[config.mk]
export PLATFORM = asap7
export DESIGN_NAME = instr_decode_pipe_flat
export DESIGN_NICKNAME = d
export VERILOG_FILES = /design/src/rtl/instr_decode_pipe_if.sv /design/src/rtl/instr_decode_pipe.sv /design/src/flat_wrapper.sv
export SDC_FILE = /design/constraint.sdc
export NUM_CORES = 1
export LEC_CHECK = 0
export ABC_AREA = 1
export ABC_CLOCK_PERIOD_IN_PS = 1940
export BUFFER_PORTS_ARGS = -buffer_cell BUFx2_ASAP7_75t_R
export CORE_MARGIN = 0.5
export CORE_UTILIZATION = 44
export CORNER = WC
export CTS_CLUSTER_DIAMETER = 25
export DETAILED_ROUTE_END_ITERATION = 8
export GPL_ROUTABILITY_DRIVEN = 0
export PLACE_DENSITY_LB_ADDON = 0.05
export SYNTH_ARGS = -nofsm -noshare
export SYNTH_HDL_FRONTEND = slang
export SYNTH_SLANG_ARGS = --single-unit
[constraint.sdc]
# times in ps, capacitances in fF
create_clock -name clk -period 1940 [get_ports clk]
set_input_delay 97 -clock clk [delete_from_list [all_inputs] [get_ports clk]]
set_output_delay 97 -clock clk [all_outputs]
set_load 5 [all_outputs]
[src/rtl/instr_decode_pipe_if.sv]
// instr_decode_pipe_if: fetch->decode->execute handshake plus decoded-field bundle
// master: fetch/execute side (drives instruction, pc, out_ready)
// slave:  decode stage (drives in_ready, out_valid, out_pc and every decoded field)
interface instr_decode_pipe_if #(parameter int XLEN = 32);
  logic in_valid, in_ready, out_valid, out_ready;
  logic [31:0] in_instr;
  logic [XLEN-1:0] in_pc, out_pc, imm;
  logic [4:0] rs1_addr, rs2_addr, rd;
  logic [3:0] op;
  logic [1:0] mem_size;
  logic op_choice, use_imm, uncond_jmp, is_branch, is_mul;
  logic en_mem, mem_write, mem_read_unsigned, en_wb, use_pcp4;
  logic illegal, ecall, ebreak;
  modport master (
    output in_valid, in_instr, in_pc, out_ready,
    input  in_ready, out_valid, out_pc, rs1_addr, rs2_addr, rd, op, op_choice, use_imm, imm,
           uncond_jmp, is_branch, is_mul, en_mem, mem_write, mem_read_unsigned, mem_size,
           en_wb, use_pcp4, illegal, ecall, ebreak
  );
  modport slave (
    input  in_valid, in_instr, in_pc, out_ready,
    output in_ready, out_valid, out_pc, rs1_addr, rs2_addr, rd, op, op_choice, use_imm, imm,
           uncond_jmp, is_branch, is_mul, en_mem, mem_write, mem_read_unsigned, mem_size,
           en_wb, use_pcp4, illegal, ecall, ebreak
  );
endinterface

[src/rtl/instr_decode_pipe.sv]
// instr_decode_pipe: RV32I/M decode stage with valid/ready handshake, 2-entry skid buffer, flush and trap flags
// Ports: clk; rst (async, active-high); flush (drop held and incoming entries);
//   bus (slave): in_valid/in_ready/in_instr/in_pc from fetch, out_valid/out_ready, out_pc and decoded fields to execute.
module instr_decode_pipe #(
  parameter int XLEN = 32,
  parameter bit EN_M = 1'b1,
  parameter bit EN_SYS = 1'b1
) (
  input logic clk,
  input logic rst,
  input logic flush,
  instr_decode_pipe_if.slave bus
);
  typedef struct packed {
    logic [XLEN-1:0] pc;
    logic [4:0] rs1, rs2, rd;
    logic [3:0] op;
    logic op_choice, use_imm;
    logic [XLEN-1:0] imm;
    logic uncond_jmp, is_branch, is_mul, en_mem, mem_write, mem_read_unsigned;
    logic [1:0] mem_size;
    logic en_wb, use_pcp4, illegal, ecall, ebreak;
  } dec_t;
  typedef enum logic [1:0] {EMPTY, FULL, SKID} state_t;
  state_t state, state_nx;
  dec_t d, main_q, skid_q;
  logic [31:0] ins;
  logic [2:0] f3;
  logic [6:0] f7;
  logic [XLEN-1:0] imm_i, imm_s, imm_b, imm_u, imm_j;
  logic acc, pop, ld_main, ld_skid, from_skid;
  assign ins = bus.in_instr;
  assign f3 = ins[14:12];
  assign f7 = ins[31:25];
  assign imm_i = XLEN'($signed(ins[31:20]));
  assign imm_s = XLEN'($signed({ins[31:25], ins[11:7]}));
  assign imm_b = XLEN'($signed({ins[31], ins[7], ins[30:25], ins[11:8], 1'b0}));
  assign imm_u = XLEN'($signed({ins[31:12], 12'b0}));
  assign imm_j = XLEN'($signed({ins[31], ins[19:12], ins[20], ins[30:21], 1'b0}));
  always_comb begin
    d = '0;
    d.pc = bus.in_pc;
    d.rs1 = ins[19:15];
    d.rs2 = ins[24:20];
    d.rd = ins[11:7];
    d.mem_size = ins[13:12];
    case (ins[6:0])
      7'b0110111: begin d.op = 4'b1011; d.use_imm = 1'b1; d.imm = imm_u; d.en_wb = 1'b1; end
      7'b0010111: begin d.op = 4'b1010; d.use_imm = 1'b1; d.imm = imm_u; d.en_wb = 1'b1; end
      7'b1101111: begin
        d.op = 4'b1010; d.use_imm = 1'b1; d.imm = imm_j;
        d.uncond_jmp = 1'b1; d.use_pcp4 = 1'b1; d.en_wb = 1'b1;
      end
      7'b1100111: begin
        d.illegal = f3 != 3'b000; d.use_imm = 1'b1; d.imm = imm_i;
        d.uncond_jmp = 1'b1; d.use_pcp4 = 1'b1; d.en_wb = 1'b1;
      end
      7'b1100011: begin
        d.illegal = f3[2:1] == 2'b01; d.op = {1'b1, f3}; d.is_branch = 1'b1; d.imm = imm_b;
      end
      7'b0000011: begin
        d.illegal = f3 == 3'b011 || f3[2:1] == 2'b11; d.use_imm = 1'b1; d.imm = imm_i;
        d.en_mem = 1'b1; d.mem_read_unsigned = f3[2]; d.en_wb = 1'b1;
      end
      7'b0100011: begin
        d.illegal = f3 > 3'b010; d.use_imm = 1'b1; d.imm = imm_s; d.en_mem = 1'b1; d.mem_write = 1'b1;
      end
      7'b0010011: begin
        d.op = {1'b0, f3}; d.use_imm = 1'b1; d.imm = imm_i; d.en_wb = 1'b1;
        d.op_choice = f3 == 3'b101 && ins[30];
        d.illegal = (f3 == 3'b001 && f7 != 7'b0) || (f3 == 3'b101 && f7 != 7'b0 && f7 != 7'b0100000);
      end
      7'b0110011: begin
        d.op = {1'b0, f3}; d.en_wb = 1'b1; d.op_choice = ins[30];
        d.is_mul = EN_M && f7 == 7'b0000001;
        d.illegal = !(f7 == 7'b0 || (f7 == 7'b0100000 && (f3 == 3'b000 || f3 == 3'b101)) || d.is_mul);
      end
      7'b0001111: ;
      7'b1110011: begin
        d.ecall = EN_SYS && ins == 32'h0000_0073;
        d.ebreak = EN_SYS && ins == 32'h0010_0073;
        d.illegal = !(d.ecall || d.ebreak);
      end
      default: d.illegal = 1'b1;
    endcase
    // traps carry only their flags, pc and raw fields; nothing downstream may execute
    if (d.illegal || d.ecall || d.ebreak) begin
      d.op = '0; d.op_choice = 1'b0; d.use_imm = 1'b0; d.imm = '0;
      d.uncond_jmp = 1'b0; d.is_branch = 1'b0; d.is_mul = 1'b0;
      d.en_mem = 1'b0; d.mem_write = 1'b0; d.mem_read_unsigned = 1'b0;
      d.en_wb = 1'b0; d.use_pcp4 = 1'b0;
    end
    d.en_wb = d.en_wb && d.rd != 5'd0;
  end
  assign acc = bus.in_valid && bus.in_ready;
  assign pop = bus.out_valid && bus.out_ready;
  always_comb begin
    state_nx = state;
    ld_main = 1'b0;
    ld_skid = 1'b0;
    from_skid = 1'b0;
    if (flush) state_nx = EMPTY;
    else case (state)
      EMPTY: begin ld_main = acc; state_nx = acc ? FULL : EMPTY; end
      FULL: begin
        ld_main = acc && pop;
        ld_skid = acc && !pop;
        state_nx = (acc && !pop) ? SKID : (pop && !acc) ? EMPTY : FULL;
      end
      SKID: begin ld_main = pop; from_skid = pop; state_nx = pop ? FULL : SKID; end
      default: state_nx = EMPTY;
    endcase
  end
  always_ff @(posedge clk or posedge rst) begin
    if (rst) begin
      state <= EMPTY;
      main_q <= '0;
      skid_q <= '0;
    end else begin
      state <= state_nx;
      if (ld_main) main_q <= from_skid ? skid_q : d;
      if (ld_skid) skid_q <= d;
    end
  end
  assign bus.in_ready = state != SKID;
  assign bus.out_valid = state != EMPTY;
  assign bus.out_pc = main_q.pc;
  assign bus.rs1_addr = main_q.rs1;
  assign bus.rs2_addr = main_q.rs2;
  assign bus.rd = main_q.rd;
  assign bus.op = main_q.op;
  assign bus.op_choice = main_q.op_choice;
  assign bus.use_imm = main_q.use_imm;
  assign bus.imm = main_q.imm;
  assign bus.uncond_jmp = main_q.uncond_jmp;
  assign bus.is_branch = main_q.is_branch;
  assign bus.is_mul = main_q.is_mul;
  assign bus.en_mem = main_q.en_mem;
  assign bus.mem_write = main_q.mem_write;
  assign bus.mem_read_unsigned = main_q.mem_read_unsigned;
  assign bus.mem_size = main_q.mem_size;
  assign bus.en_wb = main_q.en_wb;
  assign bus.use_pcp4 = main_q.use_pcp4;
  assign bus.illegal = main_q.illegal;
  assign bus.ecall = main_q.ecall;
  assign bus.ebreak = main_q.ebreak;
endmodule

[src/flat_wrapper.sv]
// flat-port wrapper written by rule: the top's interface ports become plain ports
module instr_decode_pipe_flat 
#(
  parameter int XLEN = 32,
  parameter bit EN_M = 1'b1,
  parameter bit EN_SYS = 1'b1
)
  (clk, rst, flush, bus_in_valid, bus_in_instr, bus_in_pc, bus_out_ready, bus_in_ready, bus_out_valid, bus_out_pc, bus_rs1_addr, bus_rs2_addr, bus_rd, bus_op, bus_op_choice, bus_use_imm, bus_imm, bus_uncond_jmp, bus_is_branch, bus_is_mul, bus_en_mem, bus_mem_write, bus_mem_read_unsigned, bus_mem_size, bus_en_wb, bus_use_pcp4, bus_illegal, bus_ecall, bus_ebreak);
  instr_decode_pipe_if #(.XLEN(XLEN)) bus_i ();
  input logic clk;
  input logic rst;
  input logic flush;
  input wire logic [$bits(bus_i.in_valid)-1:0] bus_in_valid;
  input wire logic [$bits(bus_i.in_instr)-1:0] bus_in_instr;
  input wire logic [$bits(bus_i.in_pc)-1:0] bus_in_pc;
  input wire logic [$bits(bus_i.out_ready)-1:0] bus_out_ready;
  output wire logic [$bits(bus_i.in_ready)-1:0] bus_in_ready;
  output wire logic [$bits(bus_i.out_valid)-1:0] bus_out_valid;
  output wire logic [$bits(bus_i.out_pc)-1:0] bus_out_pc;
  output wire logic [$bits(bus_i.rs1_addr)-1:0] bus_rs1_addr;
  output wire logic [$bits(bus_i.rs2_addr)-1:0] bus_rs2_addr;
  output wire logic [$bits(bus_i.rd)-1:0] bus_rd;
  output wire logic [$bits(bus_i.op)-1:0] bus_op;
  output wire logic [$bits(bus_i.op_choice)-1:0] bus_op_choice;
  output wire logic [$bits(bus_i.use_imm)-1:0] bus_use_imm;
  output wire logic [$bits(bus_i.imm)-1:0] bus_imm;
  output wire logic [$bits(bus_i.uncond_jmp)-1:0] bus_uncond_jmp;
  output wire logic [$bits(bus_i.is_branch)-1:0] bus_is_branch;
  output wire logic [$bits(bus_i.is_mul)-1:0] bus_is_mul;
  output wire logic [$bits(bus_i.en_mem)-1:0] bus_en_mem;
  output wire logic [$bits(bus_i.mem_write)-1:0] bus_mem_write;
  output wire logic [$bits(bus_i.mem_read_unsigned)-1:0] bus_mem_read_unsigned;
  output wire logic [$bits(bus_i.mem_size)-1:0] bus_mem_size;
  output wire logic [$bits(bus_i.en_wb)-1:0] bus_en_wb;
  output wire logic [$bits(bus_i.use_pcp4)-1:0] bus_use_pcp4;
  output wire logic [$bits(bus_i.illegal)-1:0] bus_illegal;
  output wire logic [$bits(bus_i.ecall)-1:0] bus_ecall;
  output wire logic [$bits(bus_i.ebreak)-1:0] bus_ebreak;
  assign bus_i.in_valid = bus_in_valid;
  assign bus_i.in_instr = bus_in_instr;
  assign bus_i.in_pc = bus_in_pc;
  assign bus_i.out_ready = bus_out_ready;
  assign bus_in_ready = bus_i.in_ready;
  assign bus_out_valid = bus_i.out_valid;
  assign bus_out_pc = bus_i.out_pc;
  assign bus_rs1_addr = bus_i.rs1_addr;
  assign bus_rs2_addr = bus_i.rs2_addr;
  assign bus_rd = bus_i.rd;
  assign bus_op = bus_i.op;
  assign bus_op_choice = bus_i.op_choice;
  assign bus_use_imm = bus_i.use_imm;
  assign bus_imm = bus_i.imm;
  assign bus_uncond_jmp = bus_i.uncond_jmp;
  assign bus_is_branch = bus_i.is_branch;
  assign bus_is_mul = bus_i.is_mul;
  assign bus_en_mem = bus_i.en_mem;
  assign bus_mem_write = bus_i.mem_write;
  assign bus_mem_read_unsigned = bus_i.mem_read_unsigned;
  assign bus_mem_size = bus_i.mem_size;
  assign bus_en_wb = bus_i.en_wb;
  assign bus_use_pcp4 = bus_i.use_pcp4;
  assign bus_illegal = bus_i.illegal;
  assign bus_ecall = bus_i.ecall;
  assign bus_ebreak = bus_i.ebreak;
  instr_decode_pipe #(.XLEN(XLEN), .EN_M(EN_M), .EN_SYS(EN_SYS)) u_core (.clk(clk), .rst(rst), .flush(flush), .bus(bus_i));
endmodule
==> out/results.ini, run 1 <==
[global_routing]
grt_pass1_wl_um=5283
grt_usage_pct=10.44
grt_pass1_vias=9650
gr-total-overflow=0
grt_max_degree=69

[logic_synthesis]
ys_ff_latch=196
synthCells=1041
syn-cell-area_um2=159.7
synth.distinct_cells=32
syn_avg_cell_area_um2=0.1534
seq_area_frac_synth_pct=46.53
yosys_warnings=1

[clocking]
htree_levels=4
cts_setup_buffers=0
cts.path.max_buffers=2
cts-root-buf=BUFx4
cts_made_buffers=17
clk_pin_slew_ps=28
insertion_delay_ps=129
cts_num_sinks=196
cts_tree=built

[pwr]
p_leak_nw=1685
ir_drop_uv=624.7
power.density_nw_per_um2=1334

[sta]
hold_viol=0
relSlewSlack_pct=18.25
worst_hold_slack_ps=11.37
worstMarginPinSlew_ps=261.6
skew_ps=8.401
finalSetupViolCount=0
setup_tns_ps=0
final_max_slew_viol_count=0
fin_crit_sh_pct=38.81
fin_crit_ps=752.8
rsz0062_at_grt=false
fmax_mhz=1328

[route]
drcViolationCount=0
dr.first_iter.drc_count=271
postRouteWirelength_um=3395
dr.pass1.iters=4
drtAntennaViolNets=0
routedWlPerCell_um=2.176
vias_per_cell=6.874
vias=10720

[layout]
drive_gt1_share_pct=23.31
final_nets=1476
num_antenna_cells=0
area_growth_pct=17.65

[min_path]
hold_depth=2
hp-class=in -> reg

[setup_path]
critical_path_class=reg -> reg
critical_path_required_ps=2027
critPathLaunchType=flop
worst_ep_arrival_time_ps=840
path_max_fanout=32
cpMostUsedCell=BUFx2
max_stage_delay_ps=126
critPathCaptureType=flop
cp_slowest_cell=BUFx2
cp_cell_sequence=AND3x1, AND2x2, BUFx2, INVx3, BUFx2, OAI21x1
rr_worst_depth=6

[die]
core_area_um2=359.3
die_h_um=20.05
ios=169
die_area_um2=402.0
initial_core_util_pct=44.44
die_width_um=20.05
rows=70

[placement]
dpl.hpwl_um=2368
io_buffers=168

[status]
status=completed

[job]
drv_cap=0

==> flip-flops by register name, indices dropped and copies added, names as in the netlist, 2 cells and up <==
| name | count |
|---|---|
| u_core.bus.imm | 32 |
| u_core.bus.mem_size | 2 |
| u_core.bus.op | 4 |
| u_core.bus.out_pc | 32 |
| u_core.bus.rd | 5 |
| u_core.bus.rs1_addr | 5 |
| u_core.bus.rs2_addr | 5 |
| u_core.skid_q | 97 |
| u_core.state | 2 |
==> placed cells by master (no fill, tap or decap), types with 18 or more instances in the layout <==
cell | netlist | layout
AND3x1 | 19 | 19
NAND3x2 | 39 | 39
DFFASRHQNx1 | 196 | 196
NOR2x1 | 167 | 167
AND2x2 | 20 | 20
INVx1 | 189 | 186
AOI22x1 | 47 | 47
BUFx10 | 0 | 18
NAND2x1 | 20 | 20
TIEHIx1 | 1 | 196
OAI21x1 | 68 | 68
AOI21x1 | 48 | 48
BUFx2 | 58 | 213
AO21x1 | 56 | 56
AO221x1 | 50 | 50
==> repair_timing <==
action | in CTS | in global routing
gates resized for setup | 0 | 0
setup endpoints to repair | 0 | 0
endpoints found under the hold margin | 31 | 6
hold buffers | 31 | 6
==> cell type report <==
cell class,count,area [µm²]
timing repair buffer,220,16.39
sequential,196,74.30
clock buffer,23,4.170
tie,196,8.573
fill,1962,171.4
tap,140,4.082
inverter,192,8.558
multi-input combinational,584,70.74
clock inverter,9,1.035
==> power by group <==
part / total [W] / internal, W / switching [W] / leakage, nW
Clock: 0.0000711 / 0.0000363 / 0.0000346 / 97.7
Combinational: 0.0000700 / 0.0000262 / 0.0000427 / 1150
Sequential: 0.000109 / 0.000100 / 0.00000879 / 438
Total: 0.000251 / 0.000163 / 0.0000862 / 1680
==> synth_stat cells <==
cell	number	area (µm²)
BUFx12f	5	1.312
DFFASRHQNx1	196	74.30
NOR3x2	1	0.2916
NOR3x1	5	0.8019
BUFx5	3	0.3499
NAND3x2	39	11.37
AOI22x1	47	6.853
AND2x2	20	1.750
BUFx2	58	4.228
INVx2	2	0.1166
OR3x1	2	0.1750
OA21x2	4	0.4082
AO221x1	50	7.290
OAI21x1	68	7.932
INVx1	189	8.267
NOR2x1	167	14.61
NAND2x1	20	1.750
AO21x1	56	4.899
TIEHIx1	1	0.04374
AO22x1	6	0.7873
OAI22x1	1	0.1458
AOI21x1	48	5.599
AND5x1	1	0.1166
AND3x1	19	1.662
AND4x1	2	0.2041
NAND3x1	13	2.085
NOR2x2	4	0.5832
AO32x1	6	0.6998
INVx3	1	0.07290
NAND2x2	5	0.7290
BUFx3	1	0.08748
BUFx6f	1	0.1458
==> cells by family (layout without fill, tap and decap cells) <==
kind of cell,count (synthesis),after routing,synth area share (%)
other cells,1,196,0.02739
compound gates,286,286,21.68
simple gates,298,298,22.63
flops,196,196,46.53
buf+inv,260,444,9.132
==> metrics by stage <==
step | util [%] | power (W) | instance area [µm²] | setup slack [ps] | std cells
final | 52.29 | 0.0002506 | 187.8 | 1187 | 1560
after global routing | 52.29 | 0.0002595 | 187.8 | 1156 | 1560
after CTS | 52.17 | 0.0002517 | 187.4 | 1194 | 1554
after detailed placement | 50.09 | 0.0001801 | 179.9 | 1158 | 1491
after global placement | 50.09 | 0.0001797 | 179.9 | 1163 | 1491
after floorplan | - | 0.0001673 | 168.2 | 897.2 | 1236
==> final timing paths <==
check / slack (ps) / startpoint / end
max: 1187 / u_core.state[1] / u_core.bus.imm[24]
min: 11 / bus_in_instr[16] / u_core.skid_q[62]
max reg2reg: 1187 / u_core.state[1] / u_core.bus.imm[24]
min reg2reg: 88 / u_core.bus.ecall / u_core.bus.ecall
max in group asynchronous: 1658 / rst / u_core.skid_q[25]
min in group asynchronous: 17 / rst / u_core.bus.out_pc[16]
==> metal layers <==
layer | track usage, % | routed length (µm) | up-vias
M1 | - | - | 3912
M2 | 26.66 | 1435 | 6149
M3 | 19.80 | 1635 | 553
M4 | 2.705 | 244 | 109
M5 | 2.349 | 80 | 0
M6 | 0 | 0 | 0
M7 | 0 | 0 | -
==> worst max-delay path: cells and delay by family (launching register included) <==
kind	cells	cell delay [ps]
AO/OA/AOI/OAI	1	42
flip-flops	1	107
AND/OR/NAND/NOR	2	168
buffers and inverters	3	349
Note: power is estimated with default switching activity, not from simulation.
==> run 2, diff against run 1 <==
ABC_CLOCK_PERIOD_IN_PS = 719   (was 1940)
clock period = 719 ps   (was 1940 ps; I/O delays follow)
==> run 2 against run 1 <==
Fmax increased by 42%. Setup slack got worse by 1000 ps. Via count increased by 7.5%. Highest routed layer unchanged. Clock power increased to 2.7 times the previous value. Cell area increased by 6.2%. Final cell count increased by 9.9%. Die area unchanged. Power increased to 2.8 times the previous value. Routed wire length increased by 5.1%. Critical endpoint is now u_core.skid_q[63]. Combinational power increased to 3.0 times the previous value.
==> out/results.ini, run 2 (synthesized netlist as in run 1, its figures left out) <==
[setup_path]
rr_worst_depth=6
critPathCaptureType=flop
regToRegSetupSlack_ps=188
critical_path_required_ps=838
critPathLaunchType=flop
critical_path_class=reg -> reg
timing.rr.end=u_core.skid_q[63]
path_max_fanout=68
worst_ep_arrival_time_ps=650
r2r_start=u_core.state[1]

[layout]
area_growth_pct=24.90
seqCellArea_um2=74.30
largest_reg_flops=97
regMostFlops=u_core.skid_q
fin_cells=1715
num_antenna_cells=0
final_nets=1633
drive_gt1_share_pct=30.86
multi_input_area_um2=70.74
n_fill_cell=1919
final_common_cell=BUFx2
finalCoreUtilization_pct=55.51
layout_common_cells=BUFx2 (365), DFFASRHQNx1 (196), TIEHIx1 (196), INVx1 (186), NOR2x1 (167)

[sta]
fin_crit_ps=530.8
setup_tns_ps=0
worstMarginPinSlew_ps=287.4
final_max_slew_viol_count=0
finalSetupViolCount=0
fin_crit_sh_pct=73.83
fmax_mhz=1884
fin_ws_ps=188.2
hold_viol=0
skew_ps=7.790
relSlewSlack_pct=10.19
rsz0062_at_grt=false

[clocking]
insertion_delay_ps=128
cts.path.max_buffers=2
clk_pin_slew_ps=26
cts-resized-gates=0
cts-root-buf=BUFx4
cts_num_sinks=196
cts_tree=built
cts_made_buffers=17
htree_levels=4

[min_path]
hold_depth=4
min_to=u_core.skid_q[46]
min-delay-start=bus_in_instr[5]
hp-class=in -> reg

[route]
postRouteWirelength_um=3569
vias_per_cell=6.721
vias=11530
dr.first_iter.drc_count=297
drtAntennaViolNets=0
routedWlPerCell_um=2.081
dr.pass1.iters=4
drcViolationCount=0

[placement]
dp_slack_ps=154.4
dp.cells=1495
dpl.hpwl_um=2365
io_buffers=168

[global_routing]
grt_usage_pct=11.01
m4_usage_pct=2.541
grt_pass1_vias=10300
grt_max_degree=77
use_m2_pct=27.73
grt_pass1_wl_um=5603
gr-total-overflow=0
busiest_layer=M2
grtUsagem3_pct=21.58

[die]
die_area_um2=402.0
ios=169
initial_core_util_pct=44.44
die_h_um=20.05
rows=70
die_width_um=20.05
core_area_um2=359.3

[pwr]
power.density_nw_per_um2=3500
ir_drop_uv=1556
p_total_w=0.0006979
p_leak_nw=1854

[status]
status=completed

[job]
drv_cap=0

==> run 2: per-stage QoR <==
| step | hold slack [ps] | area [µm²] |
|---|---|---|
| 6_report | 7.451 | 199.4 |
| 5_1_grt | 0.4695 | 199.4 |
| 4_1_cts | 0.9207 | 199.3 |
| 3_5_place_dp | 75.19 | 180.6 |
| 3_3_place_gp | 75.08 | 180.6 |
| 2_1_floorplan | 46.55 | 168.2 |
==> run 2: worst max-delay path by stage <==
| stage | startpoint | to | slack [ps] | depth (start not counted) |
|---|---|---|---|---|
| after floorplan | rst | u_core.bus.ebreak | 224 | 1 |
| after CTS | u_core.state[1] | u_core.bus.out_pc[31] | 188 | 5 |
| after global placement | bus_in_instr[3] | u_core.skid_q[19] | 162 | 12 |
| after detailed placement | bus_in_instr[3] | u_core.skid_q[13] | 154 | 12 |
| after global routing | u_core.state[1] | u_core.bus.out_pc[31] | 164 | 5 |
| final | u_core.state[1] | u_core.skid_q[63] | 188 | 6 |
==> run 2: critical path, cell delays in order (launching register included) <==
cell and delay [ps]:
DFFASRHQNx1 107, AND3x1 85, AND2x2 66, BUFx5 112
NOR2x1 45, AO21x1 40, BUFx2 30
==> run 2: what timing repair did <==
action,CTS,global route
endpoints found under the hold margin,197,2
setup buffers,0,0
hold buffers,188,2
==> run 2: cell type report <==
| type | count | share of cell area [%] |
|---|---|---|
| clock buffer | 24 | 2.215 |
| tap | 140 | 2.047 |
| multi-input combinational | 584 | 35.47 |
| timing repair buffer | 377 | 14.13 |
| clock inverter | 6 | 0.2705 |
| tie | 196 | 4.299 |
| inverter | 192 | 4.306 |
| sequential | 196 | 37.26 |
==> run 2: per-layer routing <==
| metal | wire length [µm] | part of all wire (%) |
|---|---|---|
| M6 | 0 | 0 |
| M4 | 287 | 8.0 |
| M7 | 0 | 0 |
| M5 | 89 | 2.5 |
| M2 | 1439 | 40 |
| M3 | 1753 | 49 |
==> run 2: where the power goes <==
part	leakage, nW	switching [W]	internal [W]
sequential	438	0.0000238	0.000271
clock	97.7	0.0000897	0.000101
combinational	1320	0.000122	0.0000891
total	1850	0.000235	0.000461
==> run 3, diff against run 2 <==
ABC_CLOCK_PERIOD_IN_PS = 560   (was 719)
clock period = 560 ps   (was 719 ps; I/O delays follow)
==> run 3 against run 2 <==
First-iteration DRC count grew 22%. Sequential power is 28% higher. Utilization grew 0.96 points. Sequential share of layout area shrank 0.63 points. Clock power rose by 31%. Clock skew grew 1.4 ps. Combinational power up 30%. Die area did not move. Fmax grew 4.5%. Critical path depth is the same. Via count up 0.20%. Final cell count up 1.6%. Critical path type unchanged. Critical endpoint is now u_core.bus.out_pc[31]. Largest power group unchanged.
==> out/results.ini, run 3 (synthesized netlist as in run 1, its figures left out) <==
[status]
status=completed

[clocking]
cts_made_buffers=17
clk_pin_slew_ps=30
cts-root-buf=BUFx4
htree_levels=4
cts_num_sinks=196
cts_tree=built
cts-resized-gates=0
cts.path.max_buffers=2
insertion_delay_ps=129

[sta]
fin_crit_ps=508.1
worstMarginPinSlew_ps=236.3
hold_viol=0
relSlewSlack_pct=26.16
fin_crit_sh_pct=90.73
finalSetupViolCount=0
skew_ps=9.174
setup_tns_ps=0
fmax_mhz=1968
final_max_slew_viol_count=0
rsz0062_at_grt=false
fin_ws_ps=51.91

[global_routing]
grt_usage_pct=11.08
grt_max_degree=83
gr-total-overflow=0
grt_pass1_vias=10450
grt_pass1_wl_um=5643

[layout]
final_nets=1658
num_antenna_cells=0
area_growth_pct=27.07
regMostFlops=u_core.skid_q
final_cell_area_um2=202.9
layout_common_cells=BUFx2 (380), DFFASRHQNx1 (196), TIEHIx1 (196), INVx1 (186), NOR2x1 (167)
final_common_cell=BUFx2
largest_reg_flops=97
drive_gt1_share_pct=32.02

[placement]
dpl_cell_area_um2=181.6
dpl.hpwl_um=2421
dp_slack_ps=50.31
io_buffers=168

[pwr]
power.density_nw_per_um2=4463
p_leak_nw=1900
ir_drop_uv=2048

[die]
die_width_um=20.05
initial_core_util_pct=44.44
ios=169
die_h_um=20.05
rows=70
core_area_um2=359.3
die_area_um2=402.0

[setup_path]
worst_ep_arrival_time_ps=604
critPathCaptureType=flop
critical_path_class=reg -> reg
timing.rr.end=u_core.bus.out_pc[31]
regToRegSetupSlack_ps=52
crit_end=u_core.bus.out_pc[31]
cp_cell_sequence=AND3x1, AND2x2, NOR2x1, BUFx2, AO221x1, BUFx2
r2r_start=u_core.state[1]
rr_worst_depth=6
critPathLaunchType=flop
critical_path_required_ps=656
startpoint=u_core.state[1]
cpMostUsedCell=BUFx2
cp_slowest_cell=DFFASRHQNx1
max_stage_delay_ps=114
path_max_fanout=27

[route]
postRouteWirelength_um=3614
routedWlPerCell_um=2.075
vias=11550
dr.pass1.iters=7
dr.first_iter.drc_count=363
drcViolationCount=0
drtAntennaViolNets=0
vias_per_cell=6.630

[min_path]
min-delay-start=bus_in_instr[23]
hp-class=in -> reg

[job]
drv_cap=0

==> run 3: what timing repair did <==
| action | 4_1_cts | 5_1_grt |
|---|---|---|
| setup buffers | 0 | 0 |
| hold endpoints to repair | 231 | 3 |
| hold buffers | 202 | 3 |
==> run 3: power breakdown <==
group          total (W)  internal [W]  switching [W]
combinational   0.000276      0.000117       0.000158
sequential      0.000378      0.000347      0.0000305
clock           0.000251      0.000122       0.000129
==> run 3: critical path, delay by kind of cell, from the launching register on <==
kind,cells,cell delay (ps)
compound gates,1,62
flops,1,114
buf+inv,2,133
simple gates,3,162
==> run 3: stage by stage <==
stage / power, W / instances / utilization, % / hold slack (ps)
detailed placement: 0.0006219 / 1505 / 50.55 / 66.80
global route: 0.0009375 / 1742 / 56.47 / 2.346
global placement: 0.0006200 / 1505 / 50.55 / 66.40
CTS: 0.0009104 / 1739 / 56.41 / 0.6142
finish: 0.0009055 / 1742 / 56.47 / 8.808
floorplan: 0.0005746 / 1236 / - / 38.60
==> run 3: how the worst min path moves through the flow <==
stage	to	slack, ps	cells past startpoint
floorplan	u_core.skid_q[51]	39	1
global placement	u_core.skid_q[81]	66	2
detailed placement	u_core.skid_q[96]	67	2
CTS	u_core.bus.rs2_addr[1]	0.6	4
global route	u_core.skid_q[3]	2	5
finish	u_core.bus.rs2_addr[3]	9	4
==> run 3: routing by layer <==
layer	global-route usage (%)	wire length (µm)	part of all wire, %	up-vias
M2	27.62	1444	40	6509
M7	0	0	0	-
M1	-	-	-	4276
M3	21.98	1789	50	659
M5	2.409	84	2.3	0
M4	2.435	295	8.2	105
M6	0	0	0	0
==> run 3: layout make-up <==
type,instances,area (µm²)
tap,140,4.082
clock inverter,13,2.552
multi-input combinational,584,70.74
timing repair buffer,402,30.27
tie,196,8.573
clock buffer,19,3.776
fill,1955,156.4
sequential,196,74.30
inverter,192,8.588
